<file path="src/rtl/wb_pkg.sv">
// Shared Wishbone bus widths and arbiter state encoding for the wb_clk bus slice.
package wb_pkg;

    localparam int WB_ADR_W = 30;
    localparam int WB_DAT_W = 32;
    localparam int WB_SEL_W = 4;

    typedef enum logic {
        ARB_IDLE = 1'b0,
        ARB_BUSY = 1'b1
    } arb_state_t;

    // Pointer width for an N-entry round-robin ring; never narrower than one bit.
    function automatic int rr_ptr_w(input int n);
        return (n > 1) ? $clog2(n) : 1;
    endfunction

endpackage

</file>
<file path="src/rtl/wb_rr_picker.sv">
// Combinational round-robin picker: one-hot grant to the first requester at or
// after ptr, wrapping past N-1 back to 0. Zero output when nobody requests.
module wb_rr_picker
    import wb_pkg::*;
#(
    parameter int N     = 2,
    parameter int PTR_W = rr_ptr_w(N)
) (
    input  logic [N-1:0]     req_i,
    input  logic [PTR_W-1:0] ptr_i,
    output logic [N-1:0]     gnt_o
);

    logic [PTR_W-1:0] idx;
    logic             found;

    always_comb begin
        gnt_o = '0;
        found = 1'b0;
        idx   = '0;
        for (int off = 0; off < N; off++) begin
            idx = PTR_W'((int'(ptr_i) + off) % N);
            if (!found && req_i[idx]) begin
                gnt_o[idx] = 1'b1;
                found      = 1'b1;
            end
        end
    end

endmodule

</file>
<file path="src/rtl/wb_bus_arbiter.sv">
// Round-robin Wishbone classic arbiter: N_MASTERS share one slave, grant held for a whole cyc.
// Define WB_ARB_TIMEOUT_EN to add the stalled-strobe timeout that raises m_err_o.
module wb_bus_arbiter
    import wb_pkg::*;
#(
    parameter int N_MASTERS      = 2,
    parameter int TIMEOUT_CYCLES = 16
) (
    input  logic                          clk_i,
    input  logic                          rst_i,
    input  logic [N_MASTERS-1:0]          m_cyc_i,
    input  logic [N_MASTERS-1:0]          m_stb_i,
    input  logic [N_MASTERS-1:0]          m_we_i,
    input  logic [N_MASTERS*WB_ADR_W-1:0] m_adr_i,
    input  logic [N_MASTERS*WB_SEL_W-1:0] m_sel_i,
    input  logic [N_MASTERS*WB_DAT_W-1:0] m_dat_i,
    output logic [WB_DAT_W-1:0]           m_dat_o,
    output logic [N_MASTERS-1:0]          m_ack_o,
    output logic [N_MASTERS-1:0]          m_err_o,
    output logic                          s_cyc_o,
    output logic                          s_stb_o,
    output logic                          s_we_o,
    output logic [WB_ADR_W-1:0]           s_adr_o,
    output logic [WB_SEL_W-1:0]           s_sel_o,
    output logic [WB_DAT_W-1:0]           s_dat_o,
    input  logic [WB_DAT_W-1:0]           s_dat_i,
    input  logic                          s_ack_i,
    output logic [N_MASTERS-1:0]          gnt_o
);

    localparam int PTR_W = rr_ptr_w(N_MASTERS);

    if (N_MASTERS < 2 || N_MASTERS > 4 || TIMEOUT_CYCLES < 1) begin : g_bad_cfg
        $error("wb_bus_arbiter: N_MASTERS must be 2..4 and TIMEOUT_CYCLES >= 1");
    end

    arb_state_t             state_q, state_d;
    logic [N_MASTERS-1:0]   gnt_q, gnt_d;
    logic [PTR_W-1:0]       ptr_q, ptr_d;
    logic [N_MASTERS-1:0]   pick;
    logic [PTR_W-1:0]       gidx;

    logic                   g_cyc, g_stb, g_we;
    logic [WB_ADR_W-1:0]    g_adr;
    logic [WB_SEL_W-1:0]    g_sel;
    logic [WB_DAT_W-1:0]    g_dat;
    logic                   to_fire;

    wb_rr_picker #(
        .N     (N_MASTERS),
        .PTR_W (PTR_W)
    ) u_picker (
        .req_i (m_cyc_i),
        .ptr_i (ptr_q),
        .gnt_o (pick)
    );

    // gnt_q is all-zero while idle, so the mux yields zeros on the slave side.
    always_comb begin
        g_cyc = 1'b0;
        g_stb = 1'b0;
        g_we  = 1'b0;
        g_adr = '0;
        g_sel = '0;
        g_dat = '0;
        gidx  = '0;
        for (int k = 0; k < N_MASTERS; k++) begin
            if (gnt_q[k]) begin
                g_cyc = m_cyc_i[k];
                g_stb = m_stb_i[k];
                g_we  = m_we_i[k];
                g_adr = m_adr_i[k*WB_ADR_W +: WB_ADR_W];
                g_sel = m_sel_i[k*WB_SEL_W +: WB_SEL_W];
                g_dat = m_dat_i[k*WB_DAT_W +: WB_DAT_W];
                gidx  = PTR_W'(k);
            end
        end
    end

`ifdef WB_ARB_TIMEOUT_EN
    localparam int CNT_W = $clog2(TIMEOUT_CYCLES + 1);

    logic [CNT_W-1:0] cnt_q, cnt_d;

    // Fires on the TIMEOUT_CYCLES-th consecutive cycle of an unanswered strobe.
    always_comb begin
        to_fire = (state_q == ARB_BUSY) && g_stb && !s_ack_i &&
                  (cnt_q == CNT_W'(TIMEOUT_CYCLES - 1));
        cnt_d   = cnt_q + CNT_W'(1);
        if ((state_q != ARB_BUSY) || !g_stb || s_ack_i || to_fire) begin
            cnt_d = '0;
        end
    end

    always_ff @(posedge clk_i) begin
        if (rst_i) begin
            cnt_q <= '0;
        end else begin
            cnt_q <= cnt_d;
        end
    end
`else
    assign to_fire = 1'b0;
`endif

    always_comb begin
        state_d = state_q;
        gnt_d   = gnt_q;
        ptr_d   = ptr_q;
        case (state_q)
            ARB_IDLE: begin
                if (|m_cyc_i) begin
                    gnt_d   = pick;
                    state_d = ARB_BUSY;
                end
            end
            ARB_BUSY: begin
                // Release only when the owner drops cyc; others just wait.
                if (!g_cyc) begin
                    gnt_d   = '0;
                    state_d = ARB_IDLE;
                    ptr_d   = (gidx == PTR_W'(N_MASTERS - 1)) ? '0 : gidx + PTR_W'(1);
                end
            end
            default: begin
                gnt_d   = '0;
                state_d = ARB_IDLE;
            end
        endcase
    end

    always_ff @(posedge clk_i) begin
        if (rst_i) begin
            state_q <= ARB_IDLE;
            gnt_q   <= '0;
            ptr_q   <= '0;
        end else begin
            state_q <= state_d;
            gnt_q   <= gnt_d;
            ptr_q   <= ptr_d;
        end
    end

    assign s_cyc_o = g_cyc;
    assign s_stb_o = g_stb & ~to_fire;
    assign s_we_o  = g_we;
    assign s_adr_o = g_adr;
    assign s_sel_o = g_sel;
    assign s_dat_o = g_dat;

    assign m_dat_o = s_dat_i;
    assign m_ack_o = gnt_q & {N_MASTERS{s_ack_i & g_stb & ~to_fire}};
    assign m_err_o = gnt_q & {N_MASTERS{to_fire}};
    assign gnt_o   = gnt_q;

endmodule

</file>
<file path="config.mk">
export PLATFORM = ihp-sg13g2
export DESIGN_NAME = wb_bus_arbiter
export DESIGN_NICKNAME = d
export VERILOG_FILES = /design/src/rtl/wb_pkg.sv /design/src/rtl/wb_rr_picker.sv /design/src/rtl/wb_bus_arbiter.sv
export SDC_FILE = /design/constraint.sdc
export NUM_CORES = 1
export LEC_CHECK = 0
export BUFFER_PORTS_ARGS = -buffer_cell sg13g2_buf_1
export CAP_MARGIN = 20
export CORE_ASPECT_RATIO = 1.5
export CORE_MARGIN = 20
export CORE_UTILIZATION = 30
export DETAILED_ROUTE_END_ITERATION = 6
export GPL_TIMING_DRIVEN = 1
export PLACE_DENSITY_LB_ADDON = 0.25
export SETUP_SLACK_MARGIN = 0.05
export SYNTH_ARGS = -nofsm -noshare
export SYNTH_HDL_FRONTEND = slang
export SYNTH_SLANG_ARGS = --single-unit
</file>
<file path="constraint.sdc">
create_clock -name clk_i -period 1.49 [get_ports clk_i]
set_input_delay 0.0745 -clock clk_i [delete_from_list [all_inputs] [get_ports clk_i]]
set_output_delay 0.0745 -clock clk_i [all_outputs]
set_load 0.03 [all_outputs]
</file>
==> flow_summary_export.csv, run 1 <==
group,metric,value,unit
routing,num_vias,2068,
timing,worst_slew_pin_slew,165,ps
worst_setup_path,slowest_delay,270,ps
clock_network,clk_pin_slew_worst_paths,30,ps
routing,drc,0,
worst_setup_path,path_cells,"buf_2 > buf_1 > buf_1 > a22oi_1 > inv_1 > buf_1",
clock_network,root_buffer,"buf_4",
die,dieArea,0.0158,sq mm
cells_and_area,seq_area,196,sq um
timing,clock_skew,2.32,ps
global_routing,use_metal4,0.00268,
worst_setup_path,crit_buf_inv,5,
routing,viasPerCell,4.92,
cells_and_area,fin_cells,420,
global_routing,overflow,0,
flow_run,drv_cap,0,
logic_synthesis,synth.distinct_cells,24,
logic_synthesis,ys_seq_elements,4,
die,die_h,144,microns
timing,tns,0,ps
timing,fin_crit,1310,ps
cells_and_area,antennaDiodeCount,0,
logic_synthesis,ys_seq_area_frac,0.0906,
cells_and_area,nNetsFinal,595,
logic_synthesis,yosysWarningCount,1,
power,ir_drop,4720,uV
timing,setup_viol,0,
global_routing,grt_first_pass_wirelength,15100,microns
timing,max_freq,0.762,GHz
global_routing,grt.metal3_usage,0.135,
global_routing,grt_busiest_layer,"Metal2",
power,p_total,885,uW
die,die_w,109,microns
logic_synthesis,synth_cells,225,
worst_setup_path,end_kind,"primary output",
worst_setup_path,cp_top_family,"buffers and inverters",
power,clkPwrFrac,0.118,
power,power_density,258,mW/mm^2
timing,slew_headroom,0.934,
worst_setup_path,path_class,"flop to primary output",
routing,wl,10800,microns
worst_setup_path,slowest_stage,"dfrbpq_1",
cells_and_area,area_growth,58.8,%
logic_synthesis,postSynthAreaPerCell,9.62,sq um
global_routing,grt_pass1_vias,1920,
routing,drt-pass1-iter-count,4,
worst_setup_path,critical_path_arrival,1240,ps
global_routing,grt_start_max_net_pins,9,
logic_synthesis,synth.area.top_cells,"a22oi_1, inv_1, buf_1",
worst_setup_path,worst_setup_path_start_kind,"flop",
place,io_buffer_count,213,
clock_network,clockBufferDepth,2,
status,status,"completed",
timing,slew_viol_final,0,
power,p_sw,450,uW
global_routing,antenna_found_initial,0,
place,dp_cells,414,
global_routing,grt_use_metal2,0.227,
die,tap_cells,0,
clock_network,clk_latency,150,ps
global_routing,grt_usage,0.0883,
die,rows,26,
die,initial_core_util,0.319,
clock_network,clock-sinks,4,
logic_synthesis,ys_chip_area,0.00216,sq mm
power,swShare,0.508,
power,combPwrFrac,0.694,
cells_and_area,multi_input_area,0.00101,sq mm
logic_synthesis,syn-cell-area,0.00216,sq mm
power,p_int,435,uW
die,ioPinCount,280,
cells_and_area,fillers,444,
clock_network,cts_tree,"built",
cells_and_area,drive_gt1_frac,0.0190,
timing,drv_fanout,0,
worst_setup_path,cp_common_cell,"buf_1",
clock_network,h-tree-depth,1,
routing,drt_iter0_drc,139,
power,p_leak,0.220,uW
routing,wl_per_cell,25.7,microns
die,core-area,0.00679,sq mm
timing,finalHoldViolCount,0,
power,pwr-share-seq,0.189,
routing,postRouteAntennaNets,0,
min_path,holdCritPathClass,"primary input to flop",
worst_setup_path,worstPathMaxFanout,8,
timing,rsz0062_at_grt,"no",
clock_network,numCtsBuffers,3,
place,gp_congestion,0.623,
timing,finalCritPeriodShare,0.881,
logic_synthesis,synth_top_area_cell,"a22oi_1",
place,dpl.hpwl,9890,microns
worst_setup_path,worst_ep_required_time,1420,ps
logic_synthesis,synth_top_area_share,0.351,
==> synthesized netlist by cell type <==
master     n
inv_1     73
a22oi_1   70
buf_1     35
buf_2      7
buf_8      7
dfrbpq_1   4
nor2_1     4
a221oi_1   3
nor2b_1    3
nor3_1     3
a21oi_1    2
o21ai_1    2
and2_1     1
and3_1     1
buf_16     1
buf_4      1
mux2_1     1
nand2_1    1
nand2b_1   1
nand3_1    1
nor2b_2    1
nor4_1     1
tiehi      1
tielo      1
==> logic make-up after synthesis <==
logic type,after synthesis,share of synthesized area
buffers and inverters,124,0.435
AOI/OAI and AO/OA,77,0.388
and+or+nand+nor,17,0.0713
other,2,0.00671
DFF,4,0.0906
muxes,1,0.00839
==> per-layer routing <==
layer / vias up / wire length, microns / share of wire
Metal5: - / 0 / 0
Metal1: 1101 / - / -
Metal3: 36 / 4820 / 0.45
Metal2: 931 / 5720 / 0.53
Metal4: 0 / 233 / 0.022
==> timing repair <==
action / in CTS / in global routing
hold buffers: 0 / 0
gates resized for setup: 0 / 1
setup buffers: 0 / 3
endpoints found under the setup margin: 0 / 8
==> cell usage in the layout, fill, tap and decap left out <==
cell type / n
tielo: 2
nor2_1: 4
nand2b_1: 1
dfrbpq_1: 4
mux2_1: 1
a221oi_1: 3
buf_1: 235
inv_1: 73
nand2_1: 1
nor2b_1: 3
buf_2: 4
a21oi_1: 2
nor2b_2: 1
nor3_1: 3
o21ai_1: 2
a22oi_1: 70
nand3_1: 1
tiehi: 4
and2_1: 1
buf_4: 3
nor4_1: 1
and3_1: 1
==> path summary, 6_finish.rpt <==
check | start | end | slack [ps] | cells past startpoint
worst max register to register | gnt_o[1] | gnt_o[1] | 510 | 5
worst max-delay path | gnt_o[1] | s_dat_o[20] | 180 | 6
worst min-delay path | rst_i | state_q | 100 | 2
worst min register to register | ptr_q | ptr_q | 340 | 2
==> power groups by stage <==
stage / sequential (uW) / clock, uW / combinational [uW]
2_1_floorplan: 167 / 0 / 485
3_3_place_gp: 168 / 0 / 607
3_5_place_dp: 168 / 0 / 611
4_1_cts: 167 / 106 / 612
5_1_grt: 169 / 110 / 667
6_report: 167 / 104 / 614
==> flip-flops by register name, summed over array words and instances, names as in the netlist <==
signal,count
gnt_o,2
state_q,1
ptr_q,1
==> area by class of cell <==
class | instances | area share
Inverter | 73 | 0.116
Tie cell | 6 | 0.0127
Clock buffer | 3 | 0.0127
Timing Repair Buffer | 239 | 0.507
Multi-Input combinational cell | 95 | 0.295
Sequential cell | 4 | 0.0570
==> worst register-to-register path: cells and delay by family (launching register included) <==
kind / cells / stage delay, ps
AOI/OAI and AO/OA: 1 / 150
DFF: 1 / 270
and+or+nand+nor: 2 / 240
buffers and inverters: 2 / 210
==> through the flow <==
stage          hold WS, ps  cell area, sq um   util  setup slack [ps]
4_1_cts                108              3410  0.502               149
3_3_place_gp           149              3370  0.496               340
6_report              99.0              3440  0.506               177
2_1_floorplan          127              2190      -               491
3_5_place_dp           149              3370  0.496               321
5_1_grt                109              3440  0.506              72.7
(Power assumes the default switching activity.)
==> run 2, diff against run 1 <==
--- a/config.mk
+++ b/config.mk
@@ -5,11 +5,12 @@
 export SDC_FILE = /design/constraint.sdc
 export NUM_CORES = 1
 export LEC_CHECK = 0
+export ABC_AREA = 1
 export BUFFER_PORTS_ARGS = -buffer_cell sg13g2_buf_1
 export CAP_MARGIN = 20
 export CORE_ASPECT_RATIO = 1.5
 export CORE_MARGIN = 20
-export CORE_UTILIZATION = 30
+export CORE_UTILIZATION = 32
 export DETAILED_ROUTE_END_ITERATION = 6
 export GPL_TIMING_DRIVEN = 1
 export PLACE_DENSITY_LB_ADDON = 0.25
==> run 2 against run 1 <==
Critical path type unchanged. Critical endpoint is now s_adr_o[24]. Non-clock buffer count decreased by 2. Utilization increased by 2.1 points. Sequential power about the same.
==> flow_summary_export.csv, run 2 <==
group,metric,value,unit
cells_and_area,fillers,484,
die,dieArea,0.0159,sq mm
routing,drt-pass1-iter-count,4,
logic_synthesis,ys_seq_area_frac,0.0833,
logic_synthesis,synth.distinct_cells,16,
timing,clock_skew,2.06,ps
die,rows,27,
timing,finalHoldViolCount,0,
place,dpl.hpwl,9790,microns
worst_setup_path,slowest_delay,260,ps
worst_setup_path,crit_buf_inv,4,
clock_network,cts_hold_buf,0,
routing,viasPerCell,4.38,
cells_and_area,largest_reg_flops,2,
status,status,"completed",
global_routing,grt_usage,0.0876,
logic_synthesis,synthMuxAreaShare,0,
global_routing,antenna_found_initial,0,
logic_synthesis,synth_cells,293,
worst_setup_path,critical_path_arrival,1230,ps
worst_setup_path,critical_path.startpoint,"gnt_o[1]",
clock_network,cts_tree,"built",
timing,tns,0,ps
logic_synthesis,synth_xor_xnor_area_share,0,
logic_synthesis,synth.most_common_cell,"nand2_1",
clock_network,cts_setup_buffers,0,
logic_synthesis,syn-cell-area,0.00235,sq mm
timing,drv_fanout,0,
timing,slew_viol_final,0,
clock_network,post_cts_resized,0,
timing,rsz0062_at_grt,"no",
logic_synthesis,synth_top_area_cell,"o21ai_1",
cells_and_area,final_cell_mix,"buf_1, nand2_1, inv_1",
clock_network,clk_latency,160,ps
logic_synthesis,ys.flop_type,"dfrbpq_1",
power,p_leak,0.220,uW
cells_and_area,nNetsFinal,662,
die,core-area,0.00710,sq mm
worst_setup_path,slowest_stage,"dfrbpq_1",
worst_setup_path,path_class,"flop to primary output",
min_path,hp-start,"rst_i",
worst_setup_path,worst_setup_path_start_kind,"flop",
timing,slew_headroom,0.926,
cells_and_area,fin_util,0.526,
clock_network,clock-sinks,4,
die,ioPinCount,280,
timing,setup_viol,0,
die,die_w,110,microns
cells_and_area,mostFrequentLayoutCell,"buf_1",
die,tap_cells,0,
routing,num_vias,2135,
logic_synthesis,ys_seq_elements,4,
timing,max_freq,0.764,GHz
place,io_buffer_count,213,
logic_synthesis,postSynthAreaPerCell,8.03,sq um
place,gp_congestion,0.675,
logic_synthesis,yosys.area_share.simple,0.287,
power,power_density,247,mW/mm^2
timing,worst_slew_pin_slew,185,ps
worst_setup_path,end_kind,"primary output",
worst_setup_path,worst_ep_required_time,1420,ps
power,ir_drop,2790,uV
clock_network,numCtsBuffers,3,
logic_synthesis,synth_compound_area_frac,0.278,
clock_network,root_buffer,"buf_4",
global_routing,grt_first_pass_wirelength,15200,microns
timing,timing.hold.ws,60.7,ps
power,p_total,923,uW
logic_synthesis,synth.area.top_cells,"o21ai_1, nand2_1, inv_1",
cells_and_area,area_growth,59.0,%
routing,drt_iter0_drc,102,
clock_network,clockBufferDepth,2,
clock_network,clk_pin_slew_worst_paths,30,ps
worst_setup_path,cp_common_cell,"buf_1",
routing,drc,0,
worst_setup_path,worstPathMaxFanout,8,
logic_synthesis,synth_comb_area_leader,"buffers and inverters",
cells_and_area,drive_gt1_frac,0.0103,
global_routing,overflow,0,
routing,postRouteAntennaNets,0,
worst_setup_path,r2r-start,"gnt_o[1]",
global_routing,grt_start_max_net_pins,9,
worst_setup_path,path_cells,"buf_1 > buf_1 > buf_1 > nand2_1 > o21ai_1 > buf_1",
logic_synthesis,yosysWarningCount,1,
logic_synthesis,synth_top_area_share,0.270,
timing,fin_crit,1310,ps
logic_synthesis,synth_common_cells,"nand2_1, inv_1, o21ai_1",
flow_run,drv_cap,0,
timing,finalCritPeriodShare,0.879,
worst_setup_path,cp_top_family,"buffers and inverters",
min_path,holdCritPathClass,"primary input to flop",
die,initial_core_util,0.331,
die,die_h,145,microns
routing,wl,10600,microns
routing,wl_per_cell,21.8,microns
clock_network,h-tree-depth,1,
cells_and_area,antennaDiodeCount,0,
global_routing,grt_pass1_vias,2087,
[run 2: cell count changes after synthesis, moves of 5 or more]
cell and delta:
nand2_1 +76, a22oi_1 -70, o21ai_1 +68, buf_1 +9, buf_8 -6, buf_2 -5
[run 2: worst register-to-register path: stages, from the launching register on]
cell and delay, ps:
dfrbpq_1 260, buf_1 180, nand2_1 110, nand3_1 120
nand2_1 80, nand2_1 50, nor2b_1 110
[run 2: routing by layer]
layer   up-vias  global-route usage  wire (microns)
Metal1     1218                   -               -
Metal2      890               0.194            4840
Metal3       27               0.159            5680
Metal4        0            0.000299             104
Metal5        -                   0               0
[run 2: cell families (layout without fill, tap and decap cells)]
| family | after synthesis | count (layout) |
|---|---|---|
| buffers and inverters | 124 | 314 |
| and+or+nand+nor | 91 | 91 |
| AOI/OAI and AO/OA | 72 | 72 |
| other | 2 | 6 |
| DFF | 4 | 4 |
[run 2: final cells by class]
type	count	area, sq um	area share
Sequential cell	4	196	0.0524
Timing Repair Buffer	237	1720	0.460
Inverter	74	408	0.109
Clock buffer	3	43.5	0.0116
Multi-Input combinational cell	163	1330	0.355
Tie cell	6	43.5	0.0116
[run 2: worst paths after layout]
path                  to  cells after the start  slack, ps
max          s_adr_o[24]                      6        180
min              state_q                      2         60
max reg2reg     gnt_o[0]                      6        460
min reg2reg        ptr_q                      2        330
[run 2: power by group]
part           switching (uW)  total (uW)  internal (uW)
Combinational             448         645            197
Sequential               8.55         168            159
Clock                    36.9         110           73.2
Total                     493         923            429
[run 2: metrics by stage]
stage / setup slack [ps] / std cells / instance area (sq um)
finish: 181 / 487 / 3740
global route: 68.0 / 487 / 3740
CTS: 163 / 487 / 3740
detailed placement: 344 / 484 / 3700
global placement: 385 / 484 / 3700
floorplan: 380 / 297 / 2380
==> run 3, diff against run 2 <==
--- a/config.mk
+++ b/config.mk
@@ -8,12 +8,13 @@
 export ABC_AREA = 1
 export BUFFER_PORTS_ARGS = -buffer_cell sg13g2_buf_1
 export CAP_MARGIN = 20
-export CORE_ASPECT_RATIO = 1.5
+export CORE_ASPECT_RATIO = 0.6
 export CORE_MARGIN = 20
 export CORE_UTILIZATION = 32
 export DETAILED_ROUTE_END_ITERATION = 6
 export GPL_TIMING_DRIVEN = 1
 export PLACE_DENSITY_LB_ADDON = 0.25
+export REMOVE_ABC_BUFFERS = 1
 export SETUP_SLACK_MARGIN = 0.05
 export SYNTH_ARGS = -nofsm -noshare
 export SYNTH_HDL_FRONTEND = slang
==> run 3 against run 2 <==
Fmax is 1.3% higher. Combinational power is 0.8% higher. Clock skew is 0.72 ps lower. Utilization is 3.3 points higher. Critical endpoint is now s_dat_o[20]. Total power is 0.59% lower. Routed wire length is 17% higher.
==> flow_summary_export.csv, run 3 (synthesis results as in run 2) <==
group,metric,value,unit
clock_network,clk_latency,150,ps
die,die_h,106,microns
min_path,holdCritPathClass,"primary input to flop",
clock_network,post_cts_resized,0,
routing,wl_per_cell,25.6,microns
global_routing,grt_first_pass_wirelength,17000,microns
die,ioPinCount,280,
worst_setup_path,r2r-end,"ptr_q",
global_routing,grt_start_max_net_pins,9,
timing,setup_viol,0,
power,combPwrFrac,0.709,
cells_and_area,drive_gt1_frac,0.0123,
clock_network,clk_pin_slew_worst_paths,30,ps
worst_setup_path,end_kind,"primary output",
power,clkPwrFrac,0.110,
worst_setup_path,slowest_delay,230,ps
cells_and_area,nNetsFinal,661,
cells_and_area,fillers,428,
worst_setup_path,r2r_setup_slack,570,ps
die,initial_core_util,0.352,
timing,slew_headroom,0.929,
cells_and_area,final_cell_mix,"buf_1, nand2_1, inv_1",
worst_setup_path,cp_common_cell,"buf_1",
timing,rsz0062_at_grt,"no",
timing,slew_viol_final,0,
timing,worst_slew_pin_slew,178,ps
status,status,"completed",
place,dp_slack,354,ps
power,p_int,429,uW
clock_network,clock-sinks,4,
routing,drt_iter0_drc,61,
cells_and_area,mostFrequentLayoutCell,"buf_1",
worst_setup_path,path_cells,"buf_1 > buf_1 > buf_1 > nand2_1 > o21ai_1 > buf_1",
global_routing,grt_busiest_layer,"Metal2",
clock_network,cts_setup_buffers,0,
place,gp_congestion,0.665,
routing,viasPerCell,4.50,
timing,setup_ws,198,ps
flow_run,drv_cap,0,
die,die_w,151,microns
timing,finalHoldViolCount,0,
worst_setup_path,worst_ep_required_time,1420,ps
global_routing,antenna_found_initial,0,
power,p_leak,0.197,uW
power,swShare,0.532,
clock_network,h-tree-depth,1,
min_path,hold-path-cell-count,2,
global_routing,use_metal4,0,
power,power_density,246,mW/mm^2
place,io_buffer_count,213,
worst_setup_path,worst_setup_path_start_kind,"flop",
global_routing,overflow,0,
clock_network,cts_hold_buf,0,
worst_setup_path,critical_path_arrival,1220,ps
die,rows,16,
routing,drt-pass1-iter-count,4,
routing,wl_metal3,7040,microns
power,p_sw,488,uW
timing,clock_skew,1.34,ps
worst_setup_path,slowest_stage,"dfrbpq_1",
global_routing,grt.metal3_usage,0.196,
routing,dr_wl_metal4,237,microns
cells_and_area,antennaDiodeCount,0,
cells_and_area,largest_reg_flops,2,
global_routing,grt_use_metal2,0.196,
cells_and_area,fin_util,0.559,
power,pwr-share-seq,0.181,
routing,wl_metal2,4970,microns
timing,finalCritPeriodShare,0.867,
min_path,holdPathEnd,"state_q",
power,ir_drop,11400,uV
clock_network,root_buffer,"buf_4",
timing,fin_crit,1290,ps
worst_setup_path,path_class,"flop to primary output",
routing,drc,0,
clock_network,clockBufferDepth,2,
die,core-area,0.00668,sq mm
routing,num_vias,2185,
clock_network,cts_tree,"built",
timing,max_freq,0.774,GHz
worst_setup_path,worstPathMaxFanout,8,
global_routing,grt_usage,0.100,
min_path,hp-start,"rst_i",
routing,postRouteAntennaNets,0,
global_routing,grt_pass1_vias,2231,
cells_and_area,area_growth,58.8,%
place,dpl.hpwl,11600,microns
routing,wl,12500,microns
die,tap_cells,0,
clock_network,numCtsBuffers,3,
timing,drv_fanout,0,
die,dieArea,0.0160,sq mm
worst_setup_path,r2r_cells,5,
worst_setup_path,r2r-start,"gnt_o[1]",
-- run 3: cell count changes in the layout (fill, tap and decap cells not counted), sizes merged --
| cell | previous run | this run |
|---|---|---|
| buf | 240 | 239 |
-- run 3: layout make-up --
class / count / area [sq um] / area share
Clock buffer: 3 / 43.5 / 0.0117
Inverter: 74 / 408 / 0.109
Sequential cell: 4 / 196 / 0.0525
Tie cell: 6 / 43.5 / 0.0117
Multi-Input combinational cell: 163 / 1330 / 0.356
Timing Repair Buffer: 236 / 1710 / 0.459
-- run 3: how the worst max path moves through the flow --
stage	start	endpoint	slack, ps	cells past startpoint
after global routing	gnt_o[1]	s_dat_o[19]	80	6
after global placement	gnt_o[1]	s_dat_o[12]	400	6
after CTS	gnt_o[1]	s_dat_o[20]	180	6
after floorplan	gnt_o[1]	m_ack_o[0]	-800	5
final	gnt_o[1]	s_dat_o[20]	200	6
after detailed placement	gnt_o[1]	s_dat_o[20]	350	6
-- run 3: power by group through the flow --
stage | sequential, uW | combinational, uW | clock, uW
after floorplan | 191 | 368 | 0
after global placement | 167 | 643 | 0
after detailed placement | 168 | 651 | 0
after CTS | 166 | 653 | 104
after global routing | 167 | 709 | 113
final | 166 | 650 | 101
-- run 3: worst max-delay path, delay by kind of cell (launching register included) --
kind / cells / cell delay (ps)
and+or+nand+nor: 1 / 100
AOI/OAI and AO/OA: 1 / 70
buffers and inverters: 4 / 670
DFF: 1 / 230
-- run 3: metrics by stage --
stage | total power (uW) | cell area, sq um | cells | hold WS, ps | TNS (ps)
finish | 918 | 3730 | 486 | 69.0 | 0
global placement | 810 | 3690 | 483 | 149 | 0
floorplan | 558 | 1980 | 247 | 127 | -28400
detailed placement | 819 | 3690 | 483 | 149 | 0
global route | 989 | 3730 | 486 | 73.2 | 0
CTS | 923 | 3730 | 486 | 70.4 | 0
-- run 3: metal layers --
layer   share of wire  vias to the layer above
Metal5          0.017                        -
Metal3           0.56                       36
Metal2           0.40                      925
Metal1              -                     1220
Metal4          0.019                        4
